<file path="src/rtl/fb_pkg.sv">
// fb_pkg: shared geometry and state encoding for the waterfall frame buffer.
// Imported by fb_row_addr and fb_scroll_scheduler.
package fb_pkg;

    localparam int FB_WIDTH        = 320;
    localparam int FB_HEIGHT       = 240;
    localparam int FB_ADDR_W       = 17;
    localparam int FB_DATA_W       = 8;
    localparam int FB_SCROLL_DIV_W = 2;

    typedef enum logic [1:0] {
        S_CLEAR      = 2'd0,
        S_VIDEO      = 2'd1,
        S_WRITE      = 2'd2,
        S_WAIT_VIDEO = 2'd3
    } fb_state_t;

endpackage

</file>
<file path="src/rtl/fb_row_addr.sv">
// fb_row_addr: combinational linear address row*WIDTH + col.
// Ports: row (row index), col (column index), addr (RAM address).
module fb_row_addr
    import fb_pkg::*;
#(
    parameter int WIDTH  = FB_WIDTH,
    parameter int ADDR_W = FB_ADDR_W,
    parameter int ROW_W  = 8,
    parameter int COL_W  = 9
) (
    input  logic [ROW_W-1:0]  row,
    input  logic [COL_W-1:0]  col,
    output logic [ADDR_W-1:0] addr
);

    logic [ADDR_W-1:0] row_ext;
    logic [ADDR_W-1:0] col_ext;
    logic [ADDR_W-1:0] row_base;

    assign row_ext = ADDR_W'(row);
    assign col_ext = ADDR_W'(col);

    generate
        if (WIDTH == 320) begin : g_shift
            // 320 = 5 * 64: one add and two shifts instead of a multiplier.
            assign row_base = ((row_ext << 2) + row_ext) << 6;
        end else begin : g_mul
            assign row_base = row_ext * ADDR_W'(WIDTH);
        end
    endgenerate

    assign addr = row_base + col_ext;

endmodule

</file>
<file path="src/rtl/fb_scroll_scheduler.sv">
// fb_scroll_scheduler: time-shares the single-port frame buffer between the LCD
// scan-out reader (active video, circular row offset) and a line producer that
// writes one new row per scroll during lower blanking; clears the RAM after reset.
// Ports: clk/reset (async, active-high); x, y, lower_blank from video timing;
// line_req, wr_valid, wr_data, wr_ready producer handshake; ram_addr, ram_wdata,
// ram_we to the RAM; y_offset, clear_done, line_overrun status.
// Build option: define SCROLL_PAUSE_EN to add the scroll_pause input.
module fb_scroll_scheduler
    import fb_pkg::*;
#(
    parameter int WIDTH        = FB_WIDTH,
    parameter int HEIGHT       = FB_HEIGHT,
    parameter int ADDR_W       = FB_ADDR_W,
    parameter int DATA_W       = FB_DATA_W,
    parameter int SCROLL_DIV_W = FB_SCROLL_DIV_W
) (
    input  logic              clk,
    input  logic              reset,
    input  logic [8:0]        x,
    input  logic [7:0]        y,
    input  logic              lower_blank,
    output logic              line_req,
    input  logic              wr_valid,
    input  logic [DATA_W-1:0] wr_data,
    output logic              wr_ready,
    output logic [ADDR_W-1:0] ram_addr,
    output logic [DATA_W-1:0] ram_wdata,
    output logic              ram_we,
    output logic [7:0]        y_offset,
    output logic              clear_done,
    output logic              line_overrun
`ifdef SCROLL_PAUSE_EN
    ,
    input  logic              scroll_pause
`endif
);

    localparam logic [ADDR_W-1:0] CLR_LAST = ADDR_W'(WIDTH * HEIGHT - 1);
    localparam logic [8:0]        COL_LAST = 9'(WIDTH - 1);
    localparam logic [7:0]        ROW_LAST = 8'(HEIGHT - 1);
    localparam logic [8:0]        HEIGHT_9 = 9'(HEIGHT);

    fb_state_t         state, state_d;
    logic [ADDR_W-1:0] clr_cnt, clr_cnt_d;
    logic [8:0]        col, col_d;
    logic [SCROLL_DIV_W-1:0] scroll_cnt, scroll_d;
    logic              lb_q;
    logic [7:0]        ymod_r, ymod_d;
    logic [ADDR_W-1:0] addr_q, addr_d;
    logic [DATA_W-1:0] wdata_q, wdata_d;
    logic              we_q, we_d;
    logic              req_q, req_d;
    logic [7:0]        yoff_q, yoff_d;
    logic              done_q, done_d;
    logic              ovr_q, ovr_d;

    logic              pause;
    logic              lb_rise;
    logic [8:0]        sum9;
    logic [ADDR_W-1:0] rd_addr;
    logic [ADDR_W-1:0] wr_addr;

`ifdef SCROLL_PAUSE_EN
    assign pause = scroll_pause;
`else
    assign pause = 1'b0;
`endif

    assign lb_rise = lower_blank & ~lb_q;

    // Circular row: y + offset folded back into 0..HEIGHT-1.
    assign sum9   = {1'b0, y} + {1'b0, yoff_q};
    assign ymod_d = (sum9 >= HEIGHT_9) ? 8'(sum9 - HEIGHT_9) : sum9[7:0];

    fb_row_addr #(
        .WIDTH  (WIDTH),
        .ADDR_W (ADDR_W)
    ) u_rd_addr (
        .row  (ymod_r),
        .col  (x),
        .addr (rd_addr)
    );

    fb_row_addr #(
        .WIDTH  (WIDTH),
        .ADDR_W (ADDR_W)
    ) u_wr_addr (
        .row  (yoff_q),
        .col  (col),
        .addr (wr_addr)
    );

    always_comb begin
        state_d   = state;
        clr_cnt_d = clr_cnt;
        col_d     = col;
        scroll_d  = scroll_cnt;
        addr_d    = addr_q;
        wdata_d   = wdata_q;
        we_d      = 1'b0;
        req_d     = 1'b0;
        yoff_d    = yoff_q;
        done_d    = done_q;
        ovr_d     = ovr_q;
        unique case (state)
            S_CLEAR: begin
                if (we_q && addr_q == CLR_LAST) begin
                    done_d  = 1'b1;
                    state_d = S_VIDEO;
                end else begin
                    we_d      = 1'b1;
                    wdata_d   = '0;
                    addr_d    = clr_cnt;
                    clr_cnt_d = clr_cnt + 1'b1;
                end
            end
            S_VIDEO: begin
                addr_d = rd_addr;
                if (lb_rise && pause) begin
                    state_d = S_WAIT_VIDEO;
                end else if (lb_rise) begin
                    scroll_d = scroll_cnt + 1'b1;
                    if (&scroll_cnt) begin
                        req_d   = 1'b1;
                        col_d   = '0;
                        state_d = S_WRITE;
                    end else begin
                        state_d = S_WAIT_VIDEO;
                    end
                end
            end
            S_WRITE: begin
                if (!lower_blank) begin
                    // Blanking ended mid-line: leave the partial row.
                    ovr_d   = 1'b1;
                    state_d = S_VIDEO;
                end else if (wr_valid) begin
                    we_d    = 1'b1;
                    addr_d  = wr_addr;
                    wdata_d = wr_data;
                    col_d   = col + 1'b1;
                    if (col == COL_LAST) begin
                        yoff_d  = (yoff_q == ROW_LAST) ? 8'd0
                                                       : yoff_q + 8'd1;
                        state_d = S_WAIT_VIDEO;
                    end
                end
            end
            S_WAIT_VIDEO: begin
                addr_d = rd_addr;
                if (!lower_blank) begin
                    state_d = S_VIDEO;
                end
            end
            default: state_d = S_CLEAR;
        endcase
    end

    always_ff @(posedge clk or posedge reset) begin
        if (reset) begin
            state      <= S_CLEAR;
            clr_cnt    <= '0;
            col        <= '0;
            scroll_cnt <= '0;
            lb_q       <= 1'b0;
            ymod_r     <= '0;
            addr_q     <= '0;
            wdata_q    <= '0;
            we_q       <= 1'b0;
            req_q      <= 1'b0;
            yoff_q     <= '0;
            done_q     <= 1'b0;
            ovr_q      <= 1'b0;
        end else begin
            state      <= state_d;
            clr_cnt    <= clr_cnt_d;
            col        <= col_d;
            scroll_cnt <= scroll_d;
            lb_q       <= lower_blank;
            ymod_r     <= ymod_d;
            addr_q     <= addr_d;
            wdata_q    <= wdata_d;
            we_q       <= we_d;
            req_q      <= req_d;
            yoff_q     <= yoff_d;
            done_q     <= done_d;
            ovr_q      <= ovr_d;
        end
    end

    // A write registered on the last blank cycle must not land in active video.
    assign ram_we       = we_q & (~done_q | lower_blank);
    assign wr_ready     = (state == S_WRITE) & lower_blank;
    assign ram_addr     = addr_q;
    assign ram_wdata    = wdata_q;
    assign line_req     = req_q;
    assign y_offset     = yoff_q;
    assign clear_done   = done_q;
    assign line_overrun = ovr_q;

endmodule

</file>
<file path="config.mk">
export PLATFORM = asap7
export DESIGN_NAME = fb_scroll_scheduler
export DESIGN_NICKNAME = d
export VERILOG_FILES = /design/src/rtl/fb_pkg.sv /design/src/rtl/fb_row_addr.sv /design/src/rtl/fb_scroll_scheduler.sv
export SDC_FILE = /design/constraint.sdc
export NUM_CORES = 1
export LEC_CHECK = 0
export ABC_AREA = 1
export CAP_MARGIN = 20
export CORE_UTILIZATION = 55
export CORNER = BC
export CTS_CLUSTER_DIAMETER = 50
export DETAILED_ROUTE_END_ITERATION = 10
export DONT_BUFFER_PORTS = 1
export PLACE_DENSITY = 0.82
export SYNTH_ARGS = -nofsm -noshare
export SYNTH_HDL_FRONTEND = slang
export SYNTH_HIERARCHICAL = 1
export SYNTH_MINIMUM_KEEP_SIZE = 0
export SYNTH_SLANG_ARGS = --single-unit
</file>
<file path="constraint.sdc">
# times in ps, capacitances in fF
create_clock -name clk -period 300 [get_ports clk]
set_input_delay 75 -clock clk [delete_from_list [all_inputs] [get_ports clk]]
set_output_delay 75 -clock clk [all_outputs]
set_load 2 [all_outputs]
</file>
* Word-level counts from Yosys, hierarchy flattened *
Index checks and enable logic that the tools add are counted.

storage, ports and cells
  output and inout port bits = 38
  bits of input ports = 29
  bits in registers = 76
  logic and storage cells = 92

cells by class
  muxes and demuxes = 30
  reduce and logical (&&, ||, !) cells = 15
  order comparisons = 1
  equality and inequality tests = 15
  bitwise gates (word level) = 8
  $add $sub $neg = 10

operators with widths
  kind                                                                                 number
  17-bit two-way mux                                                                   3
  17-bit case mux with 3 select lines                                                  1
  8-bit two-way mux                                                                    5
  9-bit two-way mux                                                                    4
  17-bit by 9-bit adder with 17-bit output                                             2
  10-bit by 8-bit adder with 11-bit output                                             2
  9-bit case mux with 2 select lines                                                   1
  17-bit by 1-bit adder with 17-bit output, second input constant                      1
  17-bit equality test, second input constant                                          1
  8-bit case mux with 2 select lines                                                   1
  2-bit != test, second input constant                                                 7
  2-bit two-way mux                                                                    6
  2-bit AND reduction                                                                  5
  5-bit AND reduction                                                                  2
  8-bit by 8-bit adder with 9-bit output                                               1
  9-bit by 1-bit adder with 9-bit output, second input constant                        1
  9-bit equality test, second input constant                                           1
  9-bit by 8-bit greater-or-equal comparator with 1-bit output, second input constant  1
  8-bit by 1-bit adder with 8-bit output, second input constant                        1
  8-bit equality test, second input constant                                           1
  2-bit case mux with 4 select lines                                                   1
  4-bit AND reduction                                                                  2
  8-bit subtractor, second input constant                                              1
  1-bit two-way mux                                                                    7
  other kinds (13)                                                                     21

* Longest topological paths before layout *
Gate-level depths: netlist of the first run.

  word-level depth = 5
  depth in mapped cells = 19
  gate-level depth less buffers = 18

* By module *
Netlist of the first run, hierarchy kept.

modules (own cells, without submodules)
  module               area each (um2)  instances  cells an instance  sequential area each (um2)
  fb_scroll_scheduler  72.040           1          537                28.810
  fb_row_addr          12.320           2          113                0.000

* Worst setup path after synthesis of the first run *
OpenSTA, ideal clock, no wires.

  path type = reg2reg
  start point = register yoff_q[0] (netlist: y_offset[0])
  end point = register addr_q[16] (netlist: ram_addr[16])
  arrival = 295.7 ps
  path slack = -11.0 ps
  period minus slack after synthesis = 311.0 ps
  buffers on the path = 0
  required time = 284.7 ps
  stages on the path, launching flop included = 17
  path through = DFFASRHQNx1 > INVx1 > NAND2x1 > INVx1 > FAx1 > INVx1 > OAI21x1 > AOI21x1 > NAND2x2 > AOI21x1 > NAND2x2 > NOR2x2 > NAND2x1 > OAI21x1 > AO21x1 > NAND2x1 > OAI21x1

on the way
  word-level cells in the longest chain between the ends = 5

RTL lines
  what                                      line                        RTL
  start: declaration                        fb_scroll_scheduler.sv:53   logic [7:0] yoff_q, yoff_d;
  start signal: assignment                  fb_scroll_scheduler.sv:185  yoff_q <= yoff_d;
  10-bit by 8-bit adder with 11-bit output  fb_row_addr.sv:26           assign row_base = ((row_ext << 2) + row_ext) << 6;
  17-bit by 9-bit adder with 17-bit output  fb_row_addr.sv:32           assign addr = row_base + col_ext;
  named net wr_addr[16]                     fb_scroll_scheduler.sv:61   logic [ADDR_W-1:0] wr_addr;
  17-bit two-way mux                        fb_scroll_scheduler.sv:137  end else if (wr_valid) begin
  17-bit two-way mux                        fb_scroll_scheduler.sv:133  if (!lower_blank) begin
  17-bit case mux with 3 select lines       fb_scroll_scheduler.sv:105  unique case (state)
  end signal: assignment                    fb_scroll_scheduler.sv:181  addr_q <= addr_d;
  end: declaration                          fb_scroll_scheduler.sv:49   logic [ADDR_W-1:0] addr_q, addr_d;

The timed path passes the listed nets, and every way through them passes these cells. The select of a mux whose other input is x is not followed.
A chain may end at the register's enable or synchronous reset.

* Worst setup path after layout of the first run *
Ends and elaborated chain as after synthesis.

==> impl_metrics.json, run 1 <==
{
  "finalHoldViolCount": 0,
  "skew_ps": 3.99,
  "clk_path_buf_depth": 2,
  "whs_path_depth": 0,
  "grt_max_degree": 36,
  "grt_use_total_pct": 8.77,
  "finalNetCount": 869,
  "async_flop_share_pct": 100,
  "arrival_ps": 320,
  "first_global_vias": 5603,
  "min_period_ps": 286,
  "reg2reg_from": "y_offset[0]",
  "antenna_left": 0,
  "crit_path_start_kind": "flip-flop",
  "max_freq_mhz": 3490,
  "gr-total-overflow": 0,
  "slew_headroom_pct": 60.7,
  "dpl_cell_area_um2": 101,
  "root_buffer": "BUFx4",
  "rsz0062_at_grt": "no",
  "clkLatencyLatePin_ps": 49,
  "slowest_stage": "DFFASRHQNx1",
  "clock-sinks": 76,
  "power_density_nw_per_um2": 15700,
  "synthMostInstantiatedCell": "INVx1",
  "grt_first_pass_wirelength_mm": 2.64,
  "synth_warnings": 34,
  "synth_top_area_share_pct": 29.8,
  "crit_family": "compound AO/OA/AOI/OAI gates",
  "final_util_pct": 60.2,
  "hold_end": "lb_q",
  "start_util_pct": 56.4,
  "synth_common_cells": "INVx1, NAND2x1, DFFASRHQNx1, NOR2x1, OAI21x1",
  "run_status": "finished, final reports clean",
  "die_area_um2": 233,
  "vias": 6043,
  "first_pass_iters": 4,
  "cts-htree-levels": 3,
  "wl_mm": 1.58,
  "cp.required_ps": 334,
  "post-route-period-util_pct": 95.4,
  "syn_area_per_cell_um2": 0.127,
  "finalSetupViolCount": 0,
  "stdcell_area_um2": 103,
  "power_leakage_nw": 55.5,
  "combPwrFrac_pct": 55.1,
  "critical_path.cell_chain": "INVx2 > NAND2x2 > INVx2 > FAx1 > INVx1 > OAI21x1 > AOI21x1 > NAND2x2 > AOI21x1 > NAND2x2 > NOR2x2 > NAND2x1 > OAI21x1 > AO21x1 > NAND2x1 > OAI21x1",
  "gp_congestion": 0.568,
  "crit_fanout": 5,
  "area_delta_synth_final_pct": 6.73,
  "yosysSeqAreaShare_pct": 29.8,
  "worst_pin_slew_ps": 126,
  "seqPwrFrac_pct": 29.1,
  "synth_area_um2": 96.7,
  "drtIter0Drc": 185,
  "min_path_type": "primary input to flip-flop",
  "r2r_setup_slack_ps": 14,
  "die_w_um": 15.3,
  "min-delay-start": "lower_blank",
  "ys_top_cells_by_area": "DFFASRHQNx1, XOR2x2, NAND2x1, OAI21x1, NOR2x1",
  "crit_path_end_kind": "flip-flop",
  "critical_path_cell_count": 16,
  "path_clk_slew_ps": 19,
  "vdd_drop_max_v": 0.00370,
  "port_buffers": 0,
  "crit_path_max_incr_delay_ps": 47,
  "drc": 0,
  "place_hpwl_mm": 1.31,
  "yosys.area.top_type": "DFFASRHQNx1",
  "final_max_slew_viol_count": 0,
  "rows": 48,
  "drive_gt1_share_pct": 20.4,
  "cts_tree": "done",
  "netlist_instances": 763,
  "clock_power_share_pct": 15.8,
  "p_int_uw": 894,
  "viasPerCell": 6.47,
  "reg2reg_depth": 16,
  "numCtsBuffers": 9,
  "core_um2": 171,
  "fillerInstances": 919,
  "switching_share_pct": 44.8,
  "cts_resized": 0,
  "ys_types": 37,
  "yosys_register_bits": 76,
  "ys.flop_type": "DFFASRHQNx1",
  "die_h_um": 15.3,
  "ioPinCount": 67,
  "wl_per_cell_um": 1.69,
  "drv_cap": 0,
  "rr_endpoint": "ram_addr[16]",
  "crit_buf_inv": 3,
  "antennaDiodeCount": 0,
  "crit_type": "flip-flop to flip-flop",
  "p_switching_uw": 727
}
what timing repair did:
item,CTS,global route
setup endpoints to repair,0,1
setup buffers,0,2
hold buffers,0,0
placed cells by master (no fill, tap or decap), types with 12 or more instances in the layout:
cell type / n
INVx1: 125
NAND2x1: 91
DFFASRHQNx1: 76
TIEHIx1: 76
NOR2x1: 74
OAI21x1: 64
XOR2x2: 54
AO21x1: 40
AOI21x1: 29
AND3x1: 26
BUFx3: 24
NAND3x1: 19
AO22x1: 17
AND2x2: 16
XNOR2x2: 16
NAND2x2: 12
power groups by stage:
| stage | logic (mW) | registers, mW | clock network (mW) |
|---|---|---|---|
| final | 0.893 | 0.472 | 0.256 |
| after global routing | 0.937 | 0.478 | 0.272 |
| after CTS | 0.895 | 0.473 | 0.260 |
| after detailed placement | 0.894 | 0.483 | 0 |
| after global placement | 0.884 | 0.481 | 0 |
| after floorplan | 0.847 | 0.473 | 0 |
final cells by class:
cell class                 instances  area (µm²)  area share, %
tap                               96        2.80           2.71
timing repair buffer              26        2.39           2.32
clock buffer                      12        1.30           1.26
inverter                         138        6.28           6.09
multi-input combinational        506        57.9           56.1
tie                               76        3.32           3.22
clock inverter                     4       0.379          0.367
sequential                        76        28.8           27.9
cell families after synthesis:
group | share of synthesized area, %
other | 0.0452
AOI/OAI and AO/OA | 19.3
buffers and inverters | 10.3
and+or+nand+nor | 25.8
adders and majority gates | 1.48
xor gates and xnor gates | 13.2
DFF | 29.8
flip-flops by register name, summed over array words and instances (netlist names), 2 cells and up:
| signal | count |
|---|---|
| y_offset | 8 |
| state | 2 |
| ram_addr | 17 |
| ymod_r | 8 |
| clr_cnt | 17 |
| scroll_cnt | 2 |
| ram_wdata | 8 |
| col | 9 |
worst max-delay path by stage:
stage / from / endpoint / slack (ps)
2_1_floorplan: y_offset[2] / ram_addr[12] / -1
3_3_place_gp: x[6] / ram_addr[14] / 12
3_5_place_dp: x[6] / ram_addr[14] / 9
4_1_cts: ymod_r[2] / ram_addr[16] / 12
5_1_grt: y_offset[0] / ram_addr[15] / 1
6_report: y_offset[0] / ram_addr[16] / 14
through the flow:
stage / power (mW) / TNS (ps) / instances / setup WS, ps / hold slack, ps
after global placement: 1.36 / 0 / 916 / 12.3 / 37.6
after floorplan: 1.32 / -1.36 / 838 / -1.35 / 36.9
after CTS: 1.63 / 0 / 932 / 12.1 / 11.5
after detailed placement: 1.38 / 0 / 916 / 9.39 / 38.3
after global routing: 1.69 / 0 / 934 / 1.04 / 10.7
final: 1.62 / 0 / 934 / 13.8 / 14.0
layer usage:
metal / up-vias / part of all wire (%) / routed length [µm] / global-route usage (%)
M5: 0 / 4.2 / 67 / 2.81
M4: 48 / 10 / 165 / 2.54
M7: - / 0 / 0 / 0
M1: 2405 / - / - / -
M3: 298 / 48 / 764 / 17.0
M2: 3292 / 37 / 581 / 20.6
M6: 0 / 0 / 0 / 0
Note: power is estimated with default switching activity, not from simulation.
==> inputs of run 2 (changes only) <==
ABC_AREA = not set   (was 1)
==> run 2 against run 1 <==
  * Register-to-register slack worse by 39 ps
  * Design area is 14% lower
  * Die area is 14% lower
  * The run now ends with setup timing unresolved
  * First-iteration DRC count is 7.6% higher
  * Synthesized area is 17% lower
  * Routed wire length is 5.3% lower
  * Largest power group is now clock
==> impl_metrics.json, run 2 <==
{
  "die_area_um2": 199,
  "area_delta_synth_final_pct": 10.6,
  "final_max_slew_viol_count": 0,
  "cts-htree-levels": 3,
  "netlist_instances": 600,
  "layout_common_cells": "INVx1, DFFASRHQNx1, TIEHIx1",
  "synthMostInstantiatedCell": "INVx1",
  "crit_fanout": 3,
  "ioPinCount": 67,
  "cp_common_cell": "OA211x2",
  "die_h_um": 14.1,
  "drv_cap": 0,
  "synth_warnings": 34,
  "rows": 44,
  "ys_types": 41,
  "gr-total-overflow": 0,
  "wl_mm": 1.50,
  "stdcell_area_um2": 89.2,
  "layout_commonest_cell": "INVx1",
  "wl_per_cell_um": 1.91,
  "grt_first_pass_wirelength_mm": 2.44,
  "finalNetCount": 727,
  "power.total_uw": 784,
  "yosys.area.top_type": "DFFASRHQNx1",
  "dpl_cell_area_um2": 87.0,
  "run_status": "finished with violations",
  "post-route-period-util_pct": 108,
  "antennaDiodeCount": 0,
  "place_hpwl_mm": 1.17,
  "setup_ws_ps": -24.7,
  "synth_top_area_share_pct": 35.7,
  "power_density_nw_per_um2": 8780,
  "synth_area_um2": 80.7,
  "first_pass_iters": 4,
  "crit_type": "flip-flop to flip-flop",
  "max_freq_mhz": 3080,
  "vias": 5559,
  "finalSetupViolCount": 5,
  "gp_congestion": 0.584,
  "ys.flop_type": "DFFASRHQNx1",
  "skew_ps": 2.82,
  "antenna_left": 0,
  "grt_max_degree": 46,
  "first_global_vias": 5064,
  "slew_headroom_pct": 66.5,
  "rsz0062_at_grt": "yes",
  "numCtsBuffers": 9,
  "syn_area_per_cell_um2": 0.134,
  "cts_tree": "done",
  "clock-sinks": 76,
  "crit_path_start_kind": "flip-flop",
  "finalHoldViolCount": 0,
  "port_buffers": 0,
  "grt_use_total_pct": 9.43,
  "start_util_pct": 56.4,
  "drtIter0Drc": 199,
  "ys_top_cells_by_area": "DFFASRHQNx1, OA211x2, AO21x1, INVx1, XOR2x2",
  "async_flop_share_pct": 100,
  "core_um2": 143,
  "worst_pin_slew_ps": 107,
  "die_w_um": 14.1,
  "synth_common_cells": "INVx1, DFFASRHQNx1, AO21x1, OA211x2, AND2x2",
  "clkLatencyLatePin_ps": 48,
  "crit_path_end_kind": "flip-flop",
  "power_leakage_nw": 52.4,
  "slowest_stage": "DFFASRHQNx1",
  "drive_gt1_share_pct": 33.8,
  "drc": 0,
  "min_period_ps": 325,
  "crit_family": "compound AO/OA/AOI/OAI gates",
  "min_path_type": "primary input to flip-flop",
  "crit_buf_inv": 3,
  "viasPerCell": 7.09,
  "root_buffer": "BUFx4",
  "critical_path.cell_chain": "INVx3 > AND2x4 > FAx1 > INVx1 > AO221x2 > OA211x2 > OA21x2 > OA211x2 > AO21x2 > XNOR2x1 > NAND2x1 > OA211x2 > INVx1 > OA211x2 > AO21x1",
  "arrival_ps": 368,
  "clk_path_buf_depth": 2,
  "yosysSeqAreaShare_pct": 35.7,
  "path_clk_slew_ps": 19,
  "yosys_register_bits": 76,
  "violations": "setup timing",
  "cp.required_ps": 344,
  "hold_buffers": 0,
  "vdd_drop_max_v": 0.00248,
  "crit_path_max_incr_delay_ps": 50
}
==> run 2: cell types whose count changed after synthesis, sizes merged, moves of 19 or more <==
cell	change
OAI21	-48
NAND3	-19
INV	-41
NOR2	-68
XOR2	-39
NAND2	-74
OA211	+41
==> run 2: final cells by class <==
class                      instances  area [µm²]
tap                               88        2.57
timing repair buffer              45        3.99
clock inverter                     3       0.292
tie                               76        3.32
inverter                          97        4.32
fill                             725        53.8
sequential                        76        28.8
clock buffer                      13        1.69
multi-input combinational        386        44.3
==> run 2: kinds of logic (layout without fill, tap and decap cells) <==
family | count (synthesis) | after routing | synth area share, %
other | 1 | 76 | 0.0542
xor gates and xnor gates | 51 | 51 | 10.2
AOI/OAI and AO/OA | 167 | 167 | 23.3
buffers and inverters | 137 | 158 | 9.47
adders and majority gates | 16 | 16 | 3.23
and+or+nand+nor | 152 | 152 | 18.0
DFF | 76 | 76 | 35.7
==> run 2: final timing paths <==
| path | startpoint | to | slack, ps | depth (start not counted) |
|---|---|---|---|---|
| hold / removal | lower_blank | lb_q | 13 | 0 |
| max in group asynchronous | reset | clr_cnt[5] | 189 | 2 |
| min in group asynchronous | reset | col[6] | 35 | 1 |
| hold reg to reg | clear_done | clear_done | 37 | 1 |
| setup reg to reg | y_offset[2] | ram_addr[15] | -25 | 15 |
| setup / recovery | y_offset[2] | ram_addr[15] | -25 | 15 |
==> run 2: through the flow <==
step           util, %  worst slack [ps]  hold slack [ps]  cells  setup TNS [ps]
4_1_cts           62.3             -24.3             12.1    783           -98.8
2_1_floorplan        -             -64.2             35.8    675            -273
5_1_grt           62.4             -32.3             9.46    784            -151
6_report          62.4             -24.7             13.2    784            -110
3_5_place_dp      60.8             -30.2             37.4    765            -108
3_3_place_gp      60.8             -22.3             37.2    765           -71.8
==> run 2: what timing repair did <==
action | CTS | global route
pin swaps | 5 | 7
setup buffers | 2 | 1
gates resized for setup | 0 | 0
hold endpoints to repair | 0 | 0
cloned | 0 | 0
endpoints found under the setup margin | 5 | 5
==> run 2: power by group <==
group / internal [mW] / total, mW / leakage [nW] / switching, mW
Combinational: 0.116 / 0.242 / 42.7 / 0.125
Clock: 0.150 / 0.293 / 1.64 / 0.142
Sequential: 0.246 / 0.249 / 8.07 / 0.00320
==> run 2: worst register-to-register path, delay by kind of cell (launching register included) <==
kind	cells	stage delay, ps
adders and majority gates	1	20
and+or+nand+nor	2	23
DFF	1	50
AOI/OAI and AO/OA	8	185
xor gates and xnor gates	1	16
buffers and inverters	3	28
==> run 2: metal layers <==
layer,global-route usage (%),vias to the layer above,wire length [µm]
M7,0,-,0
M6,0,0,0
M5,2.81,0,63
M4,2.85,57,180
M3,18.8,340,745
M2,21.7,3057,505
M1,-,2105,-
==> inputs of run 3 (changes only) <==
CORE_MARGIN = 1.5   (was not set)
==> run 3 against run 2 <==
  * The run still ends with setup timing unresolved
  * Setup slack improved by 2.9 ps
  * Clock power decreased by 13%
  * Design area about the same
  * Via count increased by 2.3%
  * Register-to-register slack improved by 3 ps
  * Die area increased by 15%
  * Critical endpoint unchanged
  * Power decreased by 4.9%
==> impl_metrics.json, run 3 (synthesis gave the netlist of run 2 again) <==
{
  "dpl_cell_area_um2": 87.1,
  "core_um2": 144,
  "worst_pin_slew_ps": 105,
  "rsz0062_at_grt": "yes",
  "place_hpwl_mm": 1.19,
  "ioPinCount": 67,
  "post-route-period-util_pct": 107,
  "startpoint": "y_offset[2]",
  "stdcell_area_um2": 89.3,
  "crit_buf_inv": 3,
  "crit_family": "compound AO/OA/AOI/OAI gates",
  "path_clk_slew_ps": 21,
  "antenna_left": 0,
  "min-delay-start": "lower_blank",
  "switching_share_pct": 37.8,
  "crit_path_max_incr_delay_ps": 50,
  "p_switching_uw": 282,
  "final_max_slew_viol_count": 0,
  "drc": 0,
  "finalHoldViolCount": 0,
  "layoutNonFillerInstCount": 784,
  "antennaDiodeCount": 0,
  "grt_max_degree": 51,
  "clock-sinks": 76,
  "drtIter0Drc": 101,
  "die_h_um": 15.1,
  "finalNetCount": 727,
  "slew_headroom_pct": 67.3,
  "min_path_type": "primary input to flip-flop",
  "grt_first_pass_wirelength_mm": 2.49,
  "gp_congestion": 0.578,
  "run_status": "finished with violations",
  "power_density_nw_per_um2": 8340,
  "arrival_ps": 367,
  "max_freq_mhz": 3110,
  "port_buffers": 0,
  "vdd_drop_max_v": 0.00316,
  "cts_tree": "done",
  "layout_commonest_cell": "INVx1",
  "gr-total-overflow": 0,
  "crit_path_end_kind": "flip-flop",
  "critical_path.cell_chain": "INVx3 > AND2x4 > FAx1 > INVx1 > AO221x2 > OA211x2 > OA21x2 > OA211x2 > AO21x2 > XNOR2x1 > NAND2x1 > OA211x2 > INVx1 > OA211x2 > AO21x1",
  "clock_power_share_pct": 34.1,
  "layout_common_cells": "INVx1, DFFASRHQNx1, TIEHIx1",
  "cts-htree-levels": 3,
  "first_global_vias": 5146,
  "die_area_um2": 228,
  "setup_ws_ps": -21.8,
  "combPwrFrac_pct": 32.5,
  "root_buffer": "BUFx4",
  "violations": "setup timing",
  "place_ws_ps": -31.4,
  "crit_path_start_kind": "flip-flop",
  "crit_fanout": 3,
  "wl_mm": 1.54,
  "rows": 44,
  "drv_cap": 0,
  "place_inst": 765,
  "finalSetupViolCount": 5,
  "first_pass_iters": 3,
  "power_leakage_nw": 52.3,
  "power.total_uw": 745,
  "whs_ps": 13.4,
  "slowest_stage": "DFFASRHQNx1",
  "cp_common_cell": "OA211x2",
  "numCtsBuffers": 9,
  "fillerInstances": 695,
  "clk_path_buf_depth": 2,
  "vias": 5689,
  "seqPwrFrac_pct": 33.4,
  "crit_type": "flip-flop to flip-flop",
  "start_util_pct": 56.1,
  "skew_ps": 4.11,
  "viasPerCell": 7.26,
  "cp.required_ps": 345,
  "grt_use_total_pct": 8.28,
  "reg2reg_from": "y_offset[2]",
  "wl_per_cell_um": 1.96,
  "drive_gt1_share_pct": 33.9,
  "min_period_ps": 322,
  "hold_buffers": 0,
  "area_delta_synth_final_pct": 10.7,
  "die_w_um": 15.1,
  "p_int_uw": 463,
  "clkLatencyLatePin_ps": 49
}
-- run 3: cell types whose count changed in the layout (fill, tap and decap cells not counted), moves of 2 or more --
cell	change
BUFx3	-3
INVx3	+2
BUFx12	-3
BUFx6f	+2
-- run 3: worst paths after layout --
| path | cells past startpoint | to | slack (ps) |
|---|---|---|---|
| max in group asynchronous | 2 | clr_cnt[16] | 195 |
| worst max register to register | 15 | ram_addr[15] | -22 |
| worst max-delay path | 15 | ram_addr[15] | -22 |
| worst min-delay path | 0 | lb_q | 13 |
| min in group asynchronous | 1 | ram_wdata[3] | 30 |
| worst min register to register | 1 | clear_done | 41 |
-- run 3: power by group through the flow --
| stage | clock (mW) | combinational [mW] | sequential [mW] |
|---|---|---|---|
| finish | 0.254 | 0.242 | 0.249 |
| global route | 0.266 | 0.252 | 0.249 |
| CTS | 0.253 | 0.241 | 0.249 |
| detailed placement | 0 | 0.239 | 0.257 |
| global placement | 0 | 0.236 | 0.256 |
| floorplan | 0 | 0.224 | 0.257 |
-- run 3: metal layers --
metal | wire length, µm | share of wire [%] | GRT usage, % | vias to the layer above
M7 | 0 | 0 | 0 | -
M5 | 58 | 3.8 | 2.61 | 0
M3 | 763 | 50 | 16.6 | 404
M1 | - | - | - | 2106
M6 | 0 | 0 | 0 | 0
M4 | 204 | 13 | 2.76 | 43
M2 | 511 | 33 | 18.4 | 3136
-- run 3: area by class of cell --
type | count | area [µm²] | area share, %
tie | 76 | 3.32 | 3.72
inverter | 97 | 4.33 | 4.85
clock inverter | 6 | 0.758 | 0.849
clock buffer | 10 | 1.09 | 1.22
sequential | 76 | 28.8 | 32.3
timing repair buffer | 45 | 4.14 | 4.64
tap | 88 | 2.57 | 2.87
multi-input combinational | 386 | 44.3 | 49.6
-- run 3: what timing repair did --
item | CTS | global route
gates cloned | 0 | 0
setup endpoints to repair | 5 | 5
pin swaps | 5 | 2
setup buffers | 3 | 0
resized for setup | 0 | 3
-- run 3: metrics by stage --
step / util (%) / TNS (ps)
2_1_floorplan: - / -273
3_3_place_gp: 60.6 / -69.0
3_5_place_dp: 60.6 / -103
4_1_cts: 62.1 / -66.5
5_1_grt: 62.2 / -111
6_report: 62.2 / -73.6
-- run 3: worst register-to-register path: cells and delay by family (launching register included) --
kind / cells / stage delay [ps]
DFF: 1 / 50
xor gates and xnor gates: 1 / 16
buffers and inverters: 3 / 25
and+or+nand+nor: 2 / 24
adders and majority gates: 1 / 20
AOI/OAI and AO/OA: 8 / 183
